Note: the PDK is modified. The flow below ran on ASAP7 with modified .lib files, in which the cells' delays, pin capacitances and power were randomly rescaled. The results are therefore not those of the original ASAP7. The other PDK files (.lef, .gds, wire RC) are unchanged.

==> config.mk <==
export PLATFORM = asap7
export DESIGN_NAME = l2c_fill_q
export DESIGN_NICKNAME = d
export VERILOG_FILES = /design/src/rtl/l2c_fill_q.sv
export SDC_FILE = /design/constraint.sdc
export NUM_CORES = 1
export LEC_CHECK = 0
export ABC_AREA = 0
export BUFFER_PORTS_ARGS = -buffer_cell BUFx2_ASAP7_75t_R
export CORE_UTILIZATION = 40
export CORNER = TC
export CTS_CLUSTER_DIAMETER = 30
export DETAILED_ROUTE_END_ITERATION = 7
export SETUP_SLACK_MARGIN = 5.0
export SLEW_MARGIN = 5
export SYNTH_ARGS = -nofsm -noshare
export SYNTH_HDL_FRONTEND = slang
export SYNTH_SLANG_ARGS = --single-unit
export TC_NLDM_LIB_FILES = /design/modified/asap7sc7p5t_AO_RVT_TT_nldm_211120.lib /design/modified/asap7sc7p5t_INVBUF_RVT_TT_nldm_220122.lib /design/modified/asap7sc7p5t_OA_RVT_TT_nldm_211120.lib /design/modified/asap7sc7p5t_SIMPLE_RVT_TT_nldm_211120.lib /design/modified/asap7sc7p5t_SEQ_RVT_TT_nldm_220123.lib
==> constraint.sdc <==
# times in ps, capacitances in fF
create_clock -name Clk -period 790 [get_ports Clk]
set_clock_uncertainty 15 [all_clocks]
set_input_delay 79 -clock Clk [delete_from_list [all_inputs] [get_ports Clk]]
set_output_delay 79 -clock Clk [all_outputs]
set_load 3 [all_outputs]
==> src/rtl/l2c_fill_q.sv <==
// L2C fill controller: queues MNI fill requests and sequences each one through tag check,
// writeback wait, SRAM access and tag set, demoting repeatedly failing lines to direct transfers.
module l2c_fill_q #(
  parameter int unsigned WAY_BITS  = 3,
  parameter int unsigned SET_BITS  = 9,
  parameter int unsigned LINE_BITS = 6,
  parameter int unsigned QDEPTH    = 2,
  parameter int unsigned MAX_RETRY = 7
) (
  input  logic                                   Clk,
  input  logic                                   Reset,
  input  logic                                   i_mni_fill_valid,
  input  logic [3:0]                             i_mni_fill_len,
  input  logic [31:0]                            i_mni_fill_adr,
  output logic                                   o_mni_fill_ready,
  input  logic                                   i_fill_success,
  input  logic                                   i_fill_fail,
  input  logic [WAY_BITS-1:0]                    i_way,
  output logic                                   o_fill_check_req,
  output logic                                   o_fill_set_req,
  output logic [31:0]                            o_fill_adr,
  output logic [WAY_BITS-1:0]                    o_fill_set_way,
  input  logic                                   i_wb_ack_broadcast,
  input  logic                                   i_fill_start,
  input  logic                                   i_fill_end,
  output logic [SET_BITS+WAY_BITS+LINE_BITS-1:0] o_sram_adr,
  output logic                                   o_mni_fill_stall,
  output logic                                   o_fill_direct,
  output logic                                   o_fill_broadcast,
  output logic                                   o_fill_abort,
  output logic                                   o_busy
);

  localparam int unsigned PtrW   = (QDEPTH > 1) ? $clog2(QDEPTH) : 1;
  localparam int unsigned RetryW = (MAX_RETRY == 0) ? 1 : $clog2(MAX_RETRY + 1);

  typedef enum logic [6:0] {
    StIdle      = 7'b000_0001,
    StTagCheck  = 7'b000_0010,
    StWaitWbAck = 7'b000_0100,
    StSram      = 7'b000_1000,
    StAccess    = 7'b001_0000,
    StTagSet    = 7'b010_0000,
    StDirect    = 7'b100_0000
  } state_e;

  state_e              state_q, state_d;
  logic [PtrW:0]       wr_ptr_q, wr_ptr_d, rd_ptr_q, rd_ptr_d;
  logic [31:0]         q_adr_q [QDEPTH];
  logic [31:0]         q_adr_d [QDEPTH];
  logic [3:0]          q_len_q [QDEPTH];
  logic [3:0]          q_len_d [QDEPTH];
  logic [RetryW-1:0]   retry_q, retry_d, retry_inc;
  logic [WAY_BITS-1:0] way_q, way_d;
  logic [31:0]         fill_adr_q, fill_adr_d;
  logic                full, empty, push, pop, abort;
  logic [PtrW-1:0]     wr_idx, rd_idx;

  assign wr_idx = wr_ptr_q[PtrW-1:0];
  assign rd_idx = rd_ptr_q[PtrW-1:0];
  assign empty  = (wr_ptr_q == rd_ptr_q);
  assign full   = (wr_ptr_q[PtrW] != rd_ptr_q[PtrW]) && (wr_idx == rd_idx);
  assign push   = i_mni_fill_valid & ~full;
  assign pop    = (state_q == StIdle) & ~empty;

  // Saturating so an unlimited retry budget never wraps back to a small count.
  assign retry_inc = (&retry_q) ? retry_q : retry_q + 1'b1;

  always_comb begin
    state_d    = state_q;
    wr_ptr_d   = wr_ptr_q;
    rd_ptr_d   = rd_ptr_q;
    q_adr_d    = q_adr_q;
    q_len_d    = q_len_q;
    retry_d    = retry_q;
    way_d      = way_q;
    fill_adr_d = fill_adr_q;
    abort      = 1'b0;

    if (push) begin
      q_adr_d[wr_idx] = i_mni_fill_adr;
      q_len_d[wr_idx] = i_mni_fill_len;
      wr_ptr_d        = wr_ptr_q + 1'b1;
    end

    unique case (state_q)
      StIdle: begin
        if (pop) begin
          rd_ptr_d   = rd_ptr_q + 1'b1;
          fill_adr_d = q_adr_q[rd_idx];
          retry_d    = '0;
          state_d    = (q_len_q[rd_idx] == 4'd0) ? StDirect : StTagCheck;
        end
      end
      StTagCheck: begin
        if (i_fill_fail) begin
          retry_d = retry_inc;
          if ((MAX_RETRY != 0) && (retry_inc == RetryW'(MAX_RETRY))) begin
            state_d = StDirect;
            abort   = 1'b1;
          end else begin
            state_d = StWaitWbAck;
          end
        end else if (i_fill_success) begin
          way_d   = i_way;
          state_d = StSram;
        end
      end
      StWaitWbAck: if (i_wb_ack_broadcast) state_d = StTagCheck;
      StSram:      if (i_fill_start) state_d = StAccess;
      StAccess:    if (i_fill_end) state_d = StTagSet;
      StTagSet:    if (i_fill_success) state_d = StIdle;
      StDirect:    state_d = StIdle;
      default:     state_d = StIdle;
    endcase
  end

  always_ff @(posedge Clk) begin
    if (Reset) begin
      state_q    <= StIdle;
      wr_ptr_q   <= '0;
      rd_ptr_q   <= '0;
      retry_q    <= '0;
      way_q      <= '0;
      fill_adr_q <= '0;
      for (int i = 0; i < QDEPTH; i++) begin
        q_adr_q[i] <= '0;
        q_len_q[i] <= '0;
      end
    end else begin
      state_q    <= state_d;
      wr_ptr_q   <= wr_ptr_d;
      rd_ptr_q   <= rd_ptr_d;
      retry_q    <= retry_d;
      way_q      <= way_d;
      fill_adr_q <= fill_adr_d;
      q_adr_q    <= q_adr_d;
      q_len_q    <= q_len_d;
    end
  end

  assign o_mni_fill_ready = ~full;
  assign o_fill_check_req = (state_q == StTagCheck);
  assign o_fill_set_req   = (state_q == StTagSet);
  assign o_fill_broadcast = (state_q == StTagSet) & i_fill_success;
  assign o_fill_direct    = (state_q == StDirect);
  assign o_fill_abort     = abort;
  assign o_mni_fill_stall = ~(((state_q == StSram) & i_fill_start) | (state_q == StAccess) |
                              (state_q == StDirect));
  assign o_busy           = (state_q != StIdle) | ~empty;
  assign o_fill_adr       = fill_adr_q;
  assign o_fill_set_way   = way_q;
  assign o_sram_adr       = {fill_adr_q[LINE_BITS+SET_BITS-1:LINE_BITS], way_q,
                             {LINE_BITS{1'b0}}};

endmodule

==> asap7_excerpts/config.mk <==
# Excerpt of asap7/config.mk
# A value set with ?= is a default, which the design's own settings replace.
export DONT_USE_CELLS          = *x1p*_ASAP7* *xp*_ASAP7*
export DONT_USE_CELLS          += SDF* ICG*
export MIN_ROUTING_LAYER       ?= M2
export MIN_CLK_ROUTING_LAYER   ?= M4
export MAX_ROUTING_LAYER       ?= M7
==> asap7_excerpts/tech.lef <==
# Excerpt of asap7/lef/asap7_tech_1x_201209.lef
LAYER M2
  TYPE ROUTING ;
  DIRECTION HORIZONTAL ;
  WIDTH 0.018 ;
  PITCH 0.045 0.036 ;
END M2
LAYER M3
  TYPE ROUTING ;
  DIRECTION VERTICAL ;
  PITCH 0.036 ;
  WIDTH 0.018 ;
END M3
LAYER M4
  TYPE ROUTING ;
  DIRECTION HORIZONTAL ;
  PITCH 0.048 ;
  WIDTH 0.024 ;
END M4
LAYER M5
  TYPE ROUTING ;
  DIRECTION VERTICAL ;
  PITCH 0.048 ;
  WIDTH 0.024 ;
END M5
LAYER M6
  TYPE ROUTING ;
  DIRECTION HORIZONTAL ;
  PITCH 0.064 ;
  WIDTH 0.032 ;
END M6
LAYER M7
  TYPE ROUTING ;
  DIRECTION VERTICAL ;
  PITCH 0.064 ;
  WIDTH 0.032 ;
  TYPE ROUTING ;
  DIRECTION VERTICAL ;
END M7
# Excerpt of asap7/lef/asap7sc7p5t_28_R_1x_220121a.lef
SITE asap7sc7p5t
  CLASS CORE ;
  SIZE 0.054 BY 0.270 ;
END asap7sc7p5t
==> asap7_excerpts/setRC.tcl <==
# Excerpt of asap7/setRC.tcl
# Resistance in kohm and capacitance in fF, per um of wire. Final timing uses extracted values instead.
set_layer_rc -layer M2 -resistance 4.62311E-02 -capacitance 1.84542E-01
set_layer_rc -layer M3 -resistance 3.63251E-02 -capacitance 1.53955E-01
set_layer_rc -layer M4 -resistance 2.03083E-02 -capacitance 1.89434E-01
set_layer_rc -layer M5 -resistance 1.93005E-02 -capacitance 1.71593E-01
set_layer_rc -layer M6 -resistance 1.18619E-02 -capacitance 1.76146E-01
set_layer_rc -layer M7 -resistance 1.25311E-02 -capacitance 1.47030E-01
set_wire_rc -signal -resistance 3.23151E-02 -capacitance 1.73323E-01
set_wire_rc -clock -resistance 5.13971E-02 -capacitance 1.44549E-01
==> asap7_excerpts/modified/cells.lib <==
/* modified .lib (not the original values) */
/* An excerpt, not the whole library; the values are the modified ones that the flow read. Cells:
   for some kinds of gate, the type with the most total area after synthesis of the first run. Some
   cells of the worst setup path after layout of the first run are included. Some of that path's
   arcs have their delay table, with only the index points near the path's slews and loads. Of an
   arc's conditions, only those that set its delay on the path are kept. Further tables are
   examples, with their first few index points only. Units and nominal conditions, the same in each
   file, are given once. Other cells, attributes and tables are omitted. */
/* /design/modified/asap7sc7p5t_AO_RVT_TT_nldm_211120.lib (modified) */
library (asap7sc7p5t_AO_RVT_TT_nldm_211120) {
  delay_model : table_lookup;
  capacitive_load_unit (1,ff);
  leakage_power_unit : "1pW";
  time_unit : "1ps";
  voltage_unit : "1V";
  nom_voltage : 0.7;
  lu_table_template (delay_template_7x7_x1) {
    variable_1 : input_net_transition;
    variable_2 : total_output_net_capacitance;
  }
  cell (AOI211x1_ASAP7_75t_R) {
    area : 0.17496;
    leakage_power () {
      value : 83.5781;
    }
    pin (Y) {
      direction : output;
      function : "(!A1 * !B * !C) + (!A2 * !B * !C)";
      timing () {
        related_pin : "B";
        timing_sense : negative_unate;
        timing_type : combinational;
        when : "(!A1 * A2 * !C)";
        cell_rise (delay_template_7x7_x1) {
          index_1 ("20, 40, 80");
          index_2 ("0.72, 1.44");
          values ( \
            "16.0252, 20.169", \
            "19.386, 24.3528", \
            "24.207, 30.3828" \
          );
        }
      }
    }
    pin (A1) {
      direction : input;
      capacitance : 0.911701;
    }
    pin (A2) {
      direction : input;
      capacitance : 1.00461;
    }
    pin (B) {
      direction : input;
      capacitance : 0.977546;
    }
    pin (C) {
      direction : input;
      capacitance : 1.07025;
    }
  }
}
/* /design/modified/asap7sc7p5t_INVBUF_RVT_TT_nldm_220122.lib (modified) */
library (asap7sc7p5t_INVBUF_RVT_TT_nldm_211120) {
  lu_table_template (delay_template_7x7_x1) {
    variable_1 : input_net_transition;
    variable_2 : total_output_net_capacitance;
  }
  power_lut_template (power_template_7x7_x1) {
    variable_1 : input_transition_time;
    variable_2 : total_output_net_capacitance;
  }
  cell (BUFx2_ASAP7_75t_R) {
    area : 0.0729;
    leakage_power () {
      value : 114.598;
    }
    pin (Y) {
      direction : output;
      function : "A";
      timing () {
        related_pin : "A";
        timing_sense : positive_unate;
        timing_type : combinational;
        cell_rise (delay_template_7x7_x1) {
          index_1 ("5, 10, 20");
          index_2 ("1.44, 2.88");
          values ( \
            "17.1391, 20.4947", \
            "18.9382, 22.2233", \
            "22.2077, 25.515" \
          );
        }
      }
      internal_power () {
        related_pin : "A";
        rise_power (power_template_7x7_x1) {
          index_1 ("5, 10");
          index_2 ("1.44, 2.88, 5.76");
          values ( \
            "0.132083, 0.138399, 0.144103", \
            "0.129312, 0.135104, 0.141564" \
          );
        }
      }
    }
    pin (A) {
      direction : input;
      capacitance : 0.496879;
    }
  }
  cell (INVx1_ASAP7_75t_R) {
    area : 0.04374;
    leakage_power () {
      value : 34.788;
    }
    pin (Y) {
      direction : output;
      function : "!A";
      timing () {
        related_pin : "A";
        timing_sense : negative_unate;
        timing_type : combinational;
        cell_rise (delay_template_7x7_x1) {
          index_1 ("5, 10");
          index_2 ("0.72, 1.44");
          values ( \
            "9.60094, 13.6793", \
            "12.0921, 16.1461" \
          );
        }
      }
    }
    pin (A) {
      direction : input;
      capacitance : 0.508341;
    }
  }
}
/* /design/modified/asap7sc7p5t_OA_RVT_TT_nldm_211120.lib (modified) */
library (asap7sc7p5t_OA_RVT_TT_nldm_211120) {
  lu_table_template (delay_template_7x7_x1) {
    variable_1 : input_net_transition;
    variable_2 : total_output_net_capacitance;
  }
  power_lut_template (power_template_7x7_x1) {
    variable_1 : input_transition_time;
    variable_2 : total_output_net_capacitance;
  }
  cell (OA211x2_ASAP7_75t_R) {
    area : 0.11664;
    leakage_power () {
      value : 93.4831;
    }
    pin (Y) {
      direction : output;
      function : "(A1 * B * C) + (A2 * B * C)";
      timing () {
        related_pin : "B";
        timing_sense : positive_unate;
        timing_type : combinational;
        when : "(A1 * A2 * C)";
        cell_fall (delay_template_7x7_x1) {
          index_1 ("80, 160, 320");
          index_2 ("1.44, 2.88");
          values ( \
            "95.5693, 101.893", \
            "128.459, 135.634", \
            "175.885, 184.107" \
          );
        }
      }
      internal_power () {
        related_pin : "C";
        when : "(!A1 * A2 * B)";
        rise_power (power_template_7x7_x1) {
          index_1 ("5, 10, 20");
          index_2 ("1.44, 2.88");
          values ( \
            "0.220766, 0.228017", \
            "0.218453, 0.225868", \
            "0.216807, 0.223653" \
          );
        }
      }
    }
    pin (A1) {
      direction : input;
      capacitance : 0.458806;
    }
    pin (A2) {
      direction : input;
      capacitance : 0.485894;
    }
    pin (B) {
      direction : input;
      capacitance : 0.370183;
    }
    pin (C) {
      direction : input;
      capacitance : 0.380187;
    }
  }
}
/* /design/modified/asap7sc7p5t_SIMPLE_RVT_TT_nldm_211120.lib (modified) */
library (asap7sc7p5t_SIMPLE_RVT_TT_nldm_211120) {
  lu_table_template (delay_template_7x7_x1) {
    variable_1 : input_net_transition;
    variable_2 : total_output_net_capacitance;
  }
  cell (AND5x1_ASAP7_75t_R) {
    area : 0.11664;
    leakage_power () {
      value : 40.307;
    }
    pin (Y) {
      direction : output;
      function : "(A * B * C * D * E)";
      timing () {
        related_pin : "A";
        timing_sense : positive_unate;
        timing_type : combinational;
        cell_rise (delay_template_7x7_x1) {
          index_1 ("5, 10");
          index_2 ("5.76, 11.52");
          values ( \
            "51.2095, 73.0945", \
            "52.2417, 74.1137" \
          );
        }
      }
    }
    pin (A) {
      direction : input;
      capacitance : 0.427827;
    }
    pin (B) {
      direction : input;
      capacitance : 0.388159;
    }
    pin (C) {
      direction : input;
      capacitance : 0.387389;
    }
    pin (D) {
      direction : input;
      capacitance : 0.388584;
    }
    pin (E) {
      direction : input;
      capacitance : 0.41917;
    }
  }
  cell (NAND2x1_ASAP7_75t_R) {
    area : 0.08748;
    leakage_power () {
      value : 41.9683;
    }
    pin (Y) {
      direction : output;
      function : "(!A) + (!B)";
    }
    pin (A) {
      direction : input;
      capacitance : 1.02979;
    }
    pin (B) {
      direction : input;
      capacitance : 1.02994;
    }
  }
  cell (NAND3x1_ASAP7_75t_R) {
    area : 0.16038;
    pin (Y) {
      direction : output;
      function : "(!A) + (!B) + (!C)";
      timing () {
        related_pin : "C";
        timing_sense : negative_unate;
        timing_type : combinational;
        cell_rise (delay_template_7x7_x1) {
          index_1 ("80, 160, 320");
          index_2 ("0.72, 1.44");
          values ( \
            "36.4308, 41.1167", \
            "50.9847, 57.0249", \
            "73.1004, 81.3704" \
          );
        }
      }
    }
    pin (A) {
      direction : input;
      capacitance : 1.34532;
    }
    pin (B) {
      direction : input;
      capacitance : 1.31074;
    }
    pin (C) {
      direction : input;
      capacitance : 1.25632;
    }
  }
  cell (NOR2x1_ASAP7_75t_R) {
    area : 0.08748;
    leakage_power () {
      value : 59.0852;
    }
    pin (Y) {
      direction : output;
      function : "(!A * !B)";
      timing () {
        related_pin : "B";
        timing_sense : negative_unate;
        timing_type : combinational;
        cell_fall (delay_template_7x7_x1) {
          index_1 ("20, 40");
          index_2 ("11.52, 23.04");
          values ( \
            "55.2217, 98.027", \
            "63.3287, 106.387" \
          );
        }
      }
    }
    pin (A) {
      direction : input;
      capacitance : 1.00136;
    }
    pin (B) {
      direction : input;
      capacitance : 1.01718;
    }
  }
  cell (OR2x2_ASAP7_75t_R) {
    area : 0.08748;
    leakage_power () {
      value : 118.647;
    }
    pin (Y) {
      direction : output;
      function : "(A) + (B)";
    }
    pin (A) {
      direction : input;
      capacitance : 0.390172;
    }
    pin (B) {
      direction : input;
      capacitance : 0.400988;
    }
  }
  cell (OR4x2_ASAP7_75t_R) {
    area : 0.11664;
    pin (Y) {
      direction : output;
      function : "(A) + (B) + (C) + (D)";
      timing () {
        related_pin : "D";
        timing_sense : positive_unate;
        timing_type : combinational;
        cell_rise (delay_template_7x7_x1) {
          index_1 ("20, 40, 80");
          index_2 ("2.88, 5.76");
          values ( \
            "35.6882, 44.2238", \
            "43.7754, 52.3251", \
            "54.579, 63.1502" \
          );
        }
      }
    }
    pin (A) {
      direction : input;
      capacitance : 0.457574;
    }
    pin (B) {
      direction : input;
      capacitance : 0.424714;
    }
    pin (C) {
      direction : input;
      capacitance : 0.422209;
    }
    pin (D) {
      direction : input;
      capacitance : 0.435618;
    }
  }
  cell (TIELOx1_ASAP7_75t_R) {
    area : 0.04374;
    leakage_power () {
      value : 1.20858;
    }
    pin (L) {
      direction : output;
      function : "0";
    }
  }
  cell (XOR2x2_ASAP7_75t_R) {
    area : 0.16038;
    leakage_power () {
      value : 155.542;
    }
    pin (Y) {
      direction : output;
      function : "(A * !B) + (!A * B)";
      timing () {
        related_pin : "A";
        timing_sense : positive_unate;
        timing_type : combinational;
        when : "!B";
        cell_rise (delay_template_7x7_x1) {
          index_1 ("5, 10, 20");
          index_2 ("1.44, 2.88, 5.76");
          values ( \
            "22.6214, 26.4579, 33.033", \
            "23.806, 27.6399, 34.2149", \
            "26.0026, 29.8185, 36.3706" \
          );
        }
      }
    }
    pin (A) {
      direction : input;
      capacitance : 0.95767;
    }
    pin (B) {
      direction : input;
      capacitance : 1.01091;
    }
  }
}
/* /design/modified/asap7sc7p5t_SEQ_RVT_TT_nldm_220123.lib (modified) */
library (asap7sc7p5t_SEQ_RVT_TT_nldm_220123) {
  lu_table_template (delay_template_7x7) {
    variable_1 : input_net_transition;
    variable_2 : total_output_net_capacitance;
  }
  power_lut_template (passive_power_template_7x1) {
    variable_1 : input_transition_time;
  }
  cell (DFFHQNx1_ASAP7_75t_R) {
    area : 0.2916;
    leakage_power () {
      value : 133.247;
    }
    pin (QN) {
      direction : output;
      function : "IQN";
      timing () {
        related_pin : "CLK";
        timing_sense : non_unate;
        timing_type : rising_edge;
        cell_fall (delay_template_7x7) {
          index_1 ("5, 10, 20");
          index_2 ("5.76, 11.52, 23.04");
          values ( \
            "88.5003, 114.083, 161.392", \
            "90.6562, 116.233, 163.563", \
            "94.7163, 120.302, 167.624" \
          );
        }
      }
    }
    pin (CLK) {
      direction : input;
      capacitance : 0.427262;
      internal_power () {
        when : "(!D * !QN)";
        fall_power (passive_power_template_7x1) {
          index_1 ("5, 10");
          values ( \
            "0.447593, 0.444916" \
          );
        }
      }
    }
    pin (D) {
      direction : input;
      capacitance : 0.50294;
    }
    ff (IQN,IQNN) {
      clocked_on : "CLK";
      next_state : "!D";
    }
  }
}
(results with the modified .lib)
# Yosys cells after proc, flatten, opt, wreduce, memory -nomap -nowiden
# Cells that the tools add are included.
word_totals:
  register_bits: 121
  inputBits: 47
  out_inout_bits: 61
  wordCells: 86
classes:
  add_sub_neg: 3
  order_cmp: 3
  n_eq_ne: 19
  n_mux: 29
  bitwise_logic: 13
  reduce_logical: 9
ops:
  columns: ["cell", "n"]
  rows:
  - ["$mux W32", 4]
  - ["$bwmux W64", 1]
  - ["$mux W7", 9]
  - ["$pmux W7 S6", 1]
  - ["$demux W32 S1", 1]
  - ["$mux W4", 4]
  - ["$ne A2 B2 Y1 const B", 6]
  - ["$mux W3", 3]
  - ["$reduce_and A3 Y1", 3]
  - ["$bwmux W8", 1]
  - ["$eq A7 B1 Y1 const B", 1]
  - ["$eq A7 B2 Y1 const B", 1]
  - ["$eq A7 B3 Y1 const B", 1]
  - ["$eq A7 B4 Y1 const B", 1]
  - ["$eq A7 B5 Y1 const B", 1]
  - ["$eq A7 B6 Y1 const B", 1]
  - ["$eq A7 B7 Y1 const B", 1]
  - ["$ne A7 B1 Y1 const B", 1]
  - ["$pmux W3 S2", 1]
  - ["$reduce_and A6 Y1", 1]
  - ["$add A2 B1 Y2 const B", 2]
  - ["$and A1 B1 Y1", 4]
  - ["$demux W4 S1", 1]
  - ["$ge A2 B2 Y1 const B", 2]
  - ["15 further kinds", 24]

# Longest topological paths before layout
# Gate-level depths: netlist of the first run.
logic_depth:
  depth_word: 8
  depth_mapped: 9
  mapped_depth_nobuf: 5

# Least setup slack after synthesis of the first run
# OpenSTA, ideal clock, no wires.
synth_timing:
  path_type: "reg2reg"
  startpoint: "register state_q[5]"
  endpoint: "register retry_q[0]"
  setup_time_ps: 25.5
  t_arrival_ps: 317.5
  required_time_ps: 749.5
  path_slack_ps: 432.1
  path_stages_with_launch: 6
  n_path_buf: 0
  synth_period_minus_slack_ps: 357.9
  cell_sequence: "DFFHQNx1 -> NAND2x1 -> OR4x2 -> OAI22x1 -> OA211x2 -> OA21x2"
synth_between:
  elab_chain_cells: 4
  elab_cells_between_ends: 8
  cone_classes: "eq/ne (4); mux (1); bitwise (1); reduce/logical (2)"
synth_lines:
  columns: ["item", "line_no", "rtl"]
  rows:
  - ["start: declaration", "47", "state_e state_q, state_d;"]
  - ["start signal: assignment", "120", "state_q <= StIdle;"]
  - ["start signal: assignment", "131", "state_q <= state_d;"]
  - ["$eq A7 B1 Y1", "64, 86", null]
  - ["$and A1 B1 Y1", "64", "assign pop = (state_q == StIdle) & ~empty;"]
  - ["$ne A2 B2 Y1 (no source line)", null, null]
  - ["$reduce_and A3 Y1 (no source line)", null, null]
  - ["end signal: assignment", "134", "retry_q <= retry_d;"]
  - ["end: declaration", "53", "logic [RetryW-1:0] retry_q, retry_d, retry_inc;"]
# Parallel ways exist; a longest one is shown, timed or not.
# A chain may end at the register's enable or synchronous reset.

# Worst setup path in the final report of the first run
layout_timing:
  startpoint: "register state_q[4]"
  endpoint: "register fill_adr_q[18], in the netlist o_fill_adr[18]"
layout_between:
  elab_chain_cells: 3
layout_lines:
  columns: ["item", "line_no", "rtl"]
  rows:
  - ["$eq A7 B1 Y1 (*)", "64, 86", null]
  - ["$and A1 B1 Y1", "64", null]
  - ["$reduce_and A2 Y1 (no source line) (*)", null, null]
  - ["end signal: assignment", "136", "fill_adr_q <= fill_adr_d;"]
  - ["end: declaration", "55", "logic [31:0] fill_adr_q, fill_adr_d;"]
# Mark *: on every way between the ends. The rest lies on a longest branch, timed or not.

# Use of the excerpt's cells after synthesis of the first run
synth_cells_by_type:
  columns: ["cell", "n", "area_um2"]
  rows:
  - ["DFFHQNx1", 121, 35.284]
  - ["OA211x2", 108, 12.597]
  - ["BUFx2", 129, 9.404]
  - ["NAND2x1", 84, 7.348]
  - ["AOI211x1", 34, 5.949]
  - ["OR2x2", 36, 3.149]
  - ["INVx1", 51, 2.231]
  - ["AND5x1", 7, 0.816]
  - ["NOR2x1", 8, 0.700]
  - ["NAND3x1", 3, 0.481]
  - ["XOR2x2", 3, 0.481]
  - ["OR4x2", 1, 0.117]
  - ["TIELOx1", 1, 0.044]
  - ["other types (20)", 56, 5.847]
  - ["total", 642, 84.447]

# Worst setup path after layout of the first run, arc by arc
# With extracted wires. A load is pins plus wire; the timer also models wire resistance, so a delay can differ from the table's value at that load.
layout_launch:
  path_type: "reg2reg"
  launch_clock_arrival_ps: 79.1
layout_arcs:
  columns: ["cell", "arc", "edge_in_out", "input_wire_delay_ps", "input_transition_ps", "output_load_fF", "arc_delay_ps"]
  rows:
  - ["DFFHQNx1", "CLK -> QN", "rise -> fall", 0.0, 12.9, 7.19, 97.7]
  - ["NAND3x1", "C -> Y", "fall -> rise", 1.1, 80.4, 1.08, 38.8]
  - ["OR4x2", "D -> Y", "rise -> rise", 0.1, 36.9, 4.43, 46.8]
  - ["NOR2x1", "B -> Y", "rise -> fall", 0.7, 34.5, 20.45, 91.4]
  - ["OA211x2", "B -> Y", "fall -> fall", 5.8, 179.1, 1.20, 132.9]
  - ["AOI211x1", "B -> Y", "fall -> rise", 0.2, 30.7, 0.61, 17.1]
layout_path_end:
  t_arrival_ps: 511.6
  required_time_ps: 829.6
  path_slack_ps: 317.9

(results with the modified .lib)
==> results.toml, run 1 <==
[pwr]
p_per_area_mw_per_mm2 = 7770
combPwrFrac_pct = 42.3
sw_frac_of_total_pct = 37.0
clkPwrFrac_pct = 24.1
ir_drop_v = 0.00221
p_leak_uw = 0.0519
p_seq_share_pct = 33.6
p_int_uw = 443
power.switching_uw = 260

[route]
via_per_inst = 6.98
drtAntennaViolNets = 0
drt_iter0_drc = 165
dr.pass1.iters = 4
drc_errors = 0
wl_mm = 1.58
num_vias = 5230
wl_per_cell_um = 2.10

[cts]
cts_buffers = 17
postCtsSetupBuffers = 0
cts_hold_buffers = 0
clk_latency_ps = 79
cts_root_buf = "BUFx4"
tritoncts = "built"
ctsHtreeMaxLevel = 4
path_clk_slew_ps = 13
cts.sinks = 121
clockBufferDepth = 2
cts_resized = 0

[yosys]
synth_top_flop_cell = "DFFHQNx1"
synth_comb_area_leader = "compound AO/OA/AOI/OAI gates"
yosysWarnings = 1
ys_ff_latch = 121
syn_area_um2 = 84.4
synth_compound_area_share_pct = 24.1
synth_cells = 642
synth_fa_ha_area_share_pct = 0
async_flop_share_pct = 0
synth-xor-area-share_pct = 0.967
ys_seq_area_share_pct = 41.8
yosysUniqueCellTypes = 33
syn_area_per_cell_um2 = 0.132
yosys.area_share.simple_pct = 17.6

[die]
fp.dieW_um = 16.5
fp.coreArea_um2 = 207
die_y_um = 16.5
boundaryPins = 108
rows = 53
start_util_pct = 40.8
die-area_um2 = 273

[layout]
antenna_cells = 0
drive_gt1_share_pct = 46.5
finalInstanceArea_um2 = 90.4
nFillCells = 1027
multi_input_area_um2 = 36.0
ff_latch_area_um2 = 35.3
area_growth_syn_to_layout_pct = 7.03
final_cell_mix = "DFFHQNx1, OA211x2, BUFx2, NAND2x1, INVx1"
finalNetCount = 679
mostFrequentLayoutCell = "DFFHQNx1"

[sta]
whs_ps = 11.2
rsz0062_at_grt = "no"
slew_viol_final = 0
tns_ps = 0
finalCritPeriodShare_pct = 59.8
worst_pin_slew_ps = 221
hold_viol = 0
fmax_mhz = 2120
maxSlewHeadroom_pct = 30.9
period_needed_ps = 472
setup_violations = 0

[hold_path]
hp-start = "i_fill_fail"
holdPathEnd = "state_q[2]"
whs_path_depth = 2
min_path_type = "input pin to flip-flop"

[place]
placed_area_um2 = 85.0
portBuffers = 101
globalplace.congestion = 0.550
place_hpwl_mm = 1.03

[global_routing]
grt_overflow = 0
grt_pass1_wl_mm = 2.48
grtUsageTotal_pct = 7.22
grt_pass1_vias = 5104
grt_start_max_net_pins = 47

[worst_setup_path]
cp_max_fo = 32
cp-start-kind = "flip-flop"
endpoint_kind = "flip-flop"
cp_slowest_cell = "OA211x2"
crit_type = "flip-flop to flip-flop"
crit_family = "simple AND/OR/NAND/NOR gates"
crit_path_max_incr_delay_ps = 133
r2r-end = "o_fill_adr[18]"
worst_ep_required_time_ps = 830
r2r_setup_slack_ps = 318
worstPathArrival_ps = 512
cp.buffers_inverters = 0
r2r_cells = 5
r2r-start = "state_q[4]"
crit_path_cell_trace = "NAND3x1, OR4x2, NOR2x1, OA211x2, AOI211x1"

[outcome]
status = "finished clean"

[run]
maxCapViolCount = 0
[logic make-up (layout without fill, tap and decap cells)]
group	Yosys count	in the layout
buf+inv	194	190
simple gates	163	163
compound gates	158	158
flops	121	121
xor+xnor	5	5
other cells	1	6
[how the worst max path moves through the flow]
stage                      from              to  slack (ps)  cells past startpoint
finish               state_q[4]  o_fill_adr[18]         318                      5
global route         state_q[4]  o_fill_adr[18]         294                      5
CTS                  state_q[4]   o_fill_adr[0]         312                      5
detailed placement  rd_ptr_q[1]     q_adr_q[19]         327                      5
global placement    wr_ptr_q[1]     q_adr_q[26]         331                      5
floorplan            state_q[5]      retry_q[0]         432                      5
[registers in the layout (all words and copies together), names as in the netlist]
register and flops:
q_adr_q 64, o_fill_adr 32, q_len_q 8, state_q 7, o_fill_set_way 3, retry_q 3, rd_ptr_q 2, wr_ptr_q 2
[power groups by stage]
stage / Combinational (uW) / Sequential (uW) / Clock (uW)
final: 297 / 236 / 169
after global routing: 315 / 239 / 177
after CTS: 301 / 236 / 171
after detailed placement: 300 / 240 / 0
after global placement: 298 / 240 / 0
after floorplan: 270 / 234 / 0
[per-stage QoR]
step / util [%] / setup slack (ps) / power, uW / std cells
final: 43.6 / 318 / 702 / 749
after global routing: 43.6 / 294 / 732 / 749
after CTS: 43.6 / 312 / 709 / 749
after detailed placement: 41.0 / 327 / 540 / 719
after global placement: 41.0 / 331 / 537 / 719
after floorplan: - / 432 / 504 / 647
[final cells by class]
cell class	count	area share, %
multi-input cells	326	39.9
flip-flops and latches	121	39.0
repair buffers	108	8.82
clock buffers	26	5.61
well taps	106	3.42
inverters	52	2.56
clock inverters	4	0.387
tie cells	6	0.290
[synth_stat cells (2+ instances only)]
cell,instances,share of area [%]
INVx1,51,2.6
AND3x1,9,0.93
OA211x2,108,15
AND4x1,5,0.60
BUFx3,7,0.73
NAND3x1,3,0.57
OR4x1,2,0.24
BUFx6f,3,0.52
DFFHQNx1,121,42
AO21x1,7,0.73
NAND2x1,84,8.7
XOR2x2,3,0.57
AOI211x1,34,7.0
OR2x2,36,3.7
OR3x1,3,0.31
NOR2x1,8,0.83
AND2x2,4,0.41
OA21x2,3,0.36
BUFx4f,3,0.41
AND5x1,7,0.97
BUFx2,129,11
[metal layers]
layer	track usage, %	wire length [um]	part of all wire, %	up-vias
M1	-	-	-	2078
M2	15.9	616	39	2808
M3	13.6	728	46	277
M4	3.22	163	10	67
M5	2.77	68	4.3	0
M6	0	0	0	0
M7	0	0	0	-
Power figures use the tool's default switching activity.
==> run 2: changes to the inputs <==
==> constraint.sdc (replaced) <==
# times in ps, capacitances in fF
create_clock -name Clk -period 490 [get_ports Clk]
set_clock_uncertainty 15 [all_clocks]
set_input_delay 49 -clock Clk [delete_from_list [all_inputs] [get_ports Clk]]
set_output_delay 49 -clock Clk [all_outputs]
set_load 3 [all_outputs]
(results with the modified .lib)
==> run 2 against run 1 <==
  * Die area is the same
  * Clock-buffer cell count grew 2
  * Design area grew 3.8%
  * Critical path depth is the same
  * Critical endpoint is now o_mni_fill_stall
  * Highest routed layer unchanged
==> results.toml, run 2 (synthesis results as in run 1) <==
[outcome]
status = "finished clean"

[pwr]
p_leak_uw = 0.0550
combPwrFrac_pct = 42.5
p_per_area_mw_per_mm2 = 12200
p_seq_share_pct = 33.3
power.total_uw = 1140
sw_frac_of_total_pct = 36.9
ir_drop_v = 0.00288
clkPwrFrac_pct = 24.2
p_int_uw = 722
power.switching_uw = 423

[sta]
tns_ps = 0
setup_violations = 0
hold_viol = 0
maxSlewHeadroom_pct = 49.3
fin_ws_ps = 64.6
slew_viol_final = 0
rsz0062_at_grt = "no"
fmax_mhz = 2350
worst_pin_slew_ps = 162
period_needed_ps = 425
finalCritPeriodShare_pct = 86.8

[worst_setup_path]
cp_slowest_cell = "DFFHQNx1"
crit_path_cell_trace = "NAND2x1, OR5x1, INVx1, AOI211x1, BUFx2"
cp.buffers_inverters = 2
worst_ep_required_time_ps = 426
crit_family = "simple AND/OR/NAND/NOR gates"
crit_type = "flip-flop to output port"
r2r_setup_slack_ps = 86
cp_max_fo = 9
cp-start-kind = "flip-flop"
worstPathArrival_ps = 361
crit_path_max_incr_delay_ps = 99
endpoint_kind = "output port"

[place]
dpl_worst_slack_ps = 97.6
globalplace.congestion = 0.540
placed_area_um2 = 85.5
placedCellCount = 723
portBuffers = 101
place_hpwl_mm = 1.04

[route]
wl_mm = 1.58
via_per_inst = 6.93
drc_errors = 0
wl_per_cell_um = 2.00
drt_iter0_drc = 102
num_vias = 5491
dr.pass1.iters = 4
drtAntennaViolNets = 0

[die]
die-area_um2 = 273
start_util_pct = 40.8
boundaryPins = 108
die_y_um = 16.5
rows = 53
fp.coreArea_um2 = 207
fp.dieW_um = 16.5

[layout]
nFillCells = 998
final_cells = 792
multi_input_area_um2 = 36.0
largest_register_ffs = 64
ff_latch_area_um2 = 35.3
mostFrequentLayoutCell = "BUFx2"
finalInstanceArea_um2 = 93.8
final_cell_mix = "BUFx2, DFFHQNx1, OA211x2, NAND2x1, INVx1"
antenna_cells = 0
largest_register = "q_adr_q"
finalNetCount = 721
drive_gt1_share_pct = 49.9
area_growth_syn_to_layout_pct = 11.1

[hold_path]
min_path_type = "input pin to flip-flop"

[global_routing]
globalRoutem2Util_pct = 15.5
grt_pass1_wl_mm = 2.44
grtUsageTotal_pct = 7.13
grt_start_max_net_pins = 59
use_m4_pct = 3.14
busiest_layer = "M2"
use_m3_pct = 13.6
grt_overflow = 0
grt_pass1_vias = 5226

[cts]
cts_resized = 0
clk_latency_ps = 84
cts_root_buf = "BUFx4"
ctsHtreeMaxLevel = 4
cts_buffers = 17
path_clk_slew_ps = 13
clockBufferDepth = 2
cts.sinks = 121
tritoncts = "built"

[run]
maxCapViolCount = 0
-- run 2: power groups by stage --
stage               Sequential [uW]  Combinational, uW  Clock, uW
floorplan                       378                435          0
global placement                387                483          0
detailed placement              387                485          0
CTS                             381                489        281
global route                    385                513        290
finish                          381                486        278
-- run 2: final timing paths --
check,start,end,depth (start not counted)
worst max-delay path,state_q[2],o_mni_fill_stall,5
worst min-delay path,i_mni_fill_valid,wr_ptr_q[0],5
worst min register to register,o_fill_adr[4],o_fill_adr[4],1
worst max register to register,state_q[4],o_fill_adr[13],5
-- run 2: per-layer routing --
layer / wire [um] / share of wire (%)
M5: 64 / 4.0
M2: 610 / 39
M7: 0 / 0
M3: 737 / 47
M4: 168 / 11
M6: 0 / 0
-- run 2: metrics by stage --
stage | utilization (%) | hold slack [ps]
CTS | 44.7 | 0.116
detailed placement | 41.3 | 53.5
global placement | 41.3 | 53.2
floorplan | - | 44.7
global route | 45.3 | 0.0906
finish | 45.3 | 3.09
-- run 2: worst reg2reg max path, stage delays in order (launching register included) --
cell	delay, ps
DFFHQNx1	100
NAND3x1	20
OR4x2	82
OR2x2	82
BUFx6f	50
AOI211x1	25
-- run 2: timing repair --
action,4_1_cts,5_1_grt
setup buffers,0,0
hold buffers,21,17
hold endpoints to repair,31,29
-- run 2: area by class of cell --
type / instances / share of cell area [%]
Tap cell: 106 / 3.29
Tie cell: 6 / 0.280
Clock buffer: 28 / 5.64
Multi-Input combinational cell: 326 / 38.4
Clock inverter: 3 / 0.280
Sequential cell: 121 / 37.6
Timing Repair Buffer: 150 / 12.0
Inverter: 52 / 2.47
==> run 3: changes to the inputs <==
--- a/config.mk
+++ b/config.mk
@@ -7,10 +7,11 @@
 export LEC_CHECK = 0
 export ABC_AREA = 0
 export BUFFER_PORTS_ARGS = -buffer_cell BUFx2_ASAP7_75t_R
-export CORE_UTILIZATION = 40
+export CORE_UTILIZATION = 54
 export CORNER = TC
 export CTS_CLUSTER_DIAMETER = 30
 export DETAILED_ROUTE_END_ITERATION = 7
+export PLACE_DENSITY = 0.78
 export SETUP_SLACK_MARGIN = 5.0
 export SLEW_MARGIN = 5
 export SYNTH_ARGS = -nofsm -noshare
(results with the modified .lib)
==> run 3 against run 2 <==
  * Design area fell by 1.8%
  * Non-clock buffer count is 8 lower
  * Via count rose by 1.1%
  * Clock-buffer cell count fell by 1
  * Clock power fell by 9.4%
  * Cell count down 3.2%
  * Core utilization up 14 points
  * Setup slack improved by 2.1 ps
  * Sequential cell count stayed put
  * Sequential power hardly changed
  * Global-route usage is 2.0 points higher
  * Critical endpoint unchanged
  * Largest cell class unchanged
==> results.toml, run 3 (synthesis results as in run 1) <==
[sta]
whs_ps = 3.53
slew_viol_final = 0
finalCritPeriodShare_pct = 86.4
maxSlewHeadroom_pct = 49.0
hold_viol = 0
tns_ps = 0
rsz0062_at_grt = "no"
worst_pin_slew_ps = 163
fmax_mhz = 2360
period_needed_ps = 423
setup_violations = 0

[global_routing]
grtUsageTotal_pct = 9.12
grt_pass1_wl_mm = 2.49
grt_pass1_vias = 5384
grt_start_max_net_pins = 73
grt_overflow = 0

[place]
globalplace.congestion = 0.531
place_hpwl_mm = 1.00
placed_area_um2 = 84.8
placedCellCount = 707
portBuffers = 101

[worst_setup_path]
cp-start-kind = "flip-flop"
cp_max_fo = 9
worstPathArrival_ps = 359
crit_type = "flip-flop to output port"
worst_ep_required_time_ps = 426
endpoint_kind = "output port"

[pwr]
p_seq_share_pct = 34.2
clkPwrFrac_pct = 22.5
p_int_uw = 702
sw_frac_of_total_pct = 37.3
p_leak_uw = 0.0535
p_per_area_mw_per_mm2 = 12100
combPwrFrac_pct = 43.4
ir_drop_v = 0.00309
power.switching_uw = 417

[run]
maxCapViolCount = 0

[cts]
ctsHtreeMaxLevel = 4
clockBufferDepth = 2
cts_buffers = 17
cts_root_buf = "BUFx4"
tritoncts = "built"
clk_latency_ps = 79
path_clk_slew_ps = 13
cts.sinks = 121

[route]
wl_per_cell_um = 2.02
dr.pass1.iters = 3
num_vias = 5554
drtAntennaViolNets = 0
drt_iter0_drc = 156
drc_errors = 0
via_per_inst = 7.24
wl_mm = 1.55

[layout]
area_growth_syn_to_layout_pct = 9.08
largest_register = "q_adr_q"
antenna_cells = 0
mostFrequentLayoutCell = "BUFx2"
largest_register_ffs = 64
finalNetCount = 713
drive_gt1_share_pct = 49.2
final_cells = 767
finalInstanceArea_um2 = 92.1
final_cell_mix = "BUFx2, DFFHQNx1, OA211x2, NAND2x1, INVx1"

[die]
boundaryPins = 108
die_y_um = 14.5
fp.dieW_um = 14.5
die-area_um2 = 210
fp.coreArea_um2 = 155
rows = 46
start_util_pct = 54.5

[outcome]
status = "finished clean"

[hold_path]
min_path_type = "input pin to flip-flop"
[run 3: layout make-up]
type / count / area, um^2
fill: 795 / 62.8
tap: 92 / 2.68
clock inverter: 1 / 0.0875
inverter: 52 / 2.32
sequential: 121 / 35.3
timing repair buffer: 142 / 10.6
multi-input combinational: 326 / 36.1
clock buffer: 27 / 4.80
tie: 6 / 0.262
[run 3: path summary, 6_finish.rpt]
kind              slack (ps)           start                to  cells after the start
hold reg to reg           53  o_fill_adr[16]    o_fill_adr[16]                      1
hold / removal             4      i_fill_end        state_q[4]                      3
setup reg to reg          72      state_q[2]    o_fill_adr[13]                      5
setup / recovery          67      state_q[2]  o_mni_fill_stall                      5
[run 3: repair_timing]
item / 4_1_cts / 5_1_grt
setup endpoints to repair: 0 / 18
hold buffers: 4 / 28
resized for setup: 0 / 1
setup buffers: 0 / 0
hold endpoints to repair: 4 / 48
[run 3: power groups by stage]
stage | Combinational (uW) | Sequential, uW | Clock (uW)
2_1_floorplan | 435 | 378 | 0
3_3_place_gp | 476 | 388 | 0
3_5_place_dp | 483 | 388 | 0
4_1_cts | 485 | 382 | 254
5_1_grt | 511 | 387 | 263
6_report | 485 | 382 | 252
[run 3: through the flow]
step	utilization, %	setup slack, ps	total power, uW
after floorplan	-	132	813
after global placement	54.8	47.2	863
after detailed placement	54.8	35.5	871
after CTS	58.1	25.8	1120
after global routing	59.5	53.8	1160
final	59.5	66.7	1120
[run 3: per-layer routing]
metal	wire length (um)	share of wire [%]	vias up	GRT usage (%)
M1	-	-	2144	-
M4	169	11	72	3.68
M6	0	0	0	0
M7	0	0	-	0
M3	758	49	336	18.1
M5	56	3.6	0	3.50
M2	564	36	3002	19.3
[run 3: critical path: stages (launching register included)]
cell and delay (ps):
DFFHQNx1 101, NAND2x1 20, OR5x1 84, INVx1 31, AOI211x1 16, BUFx2 28
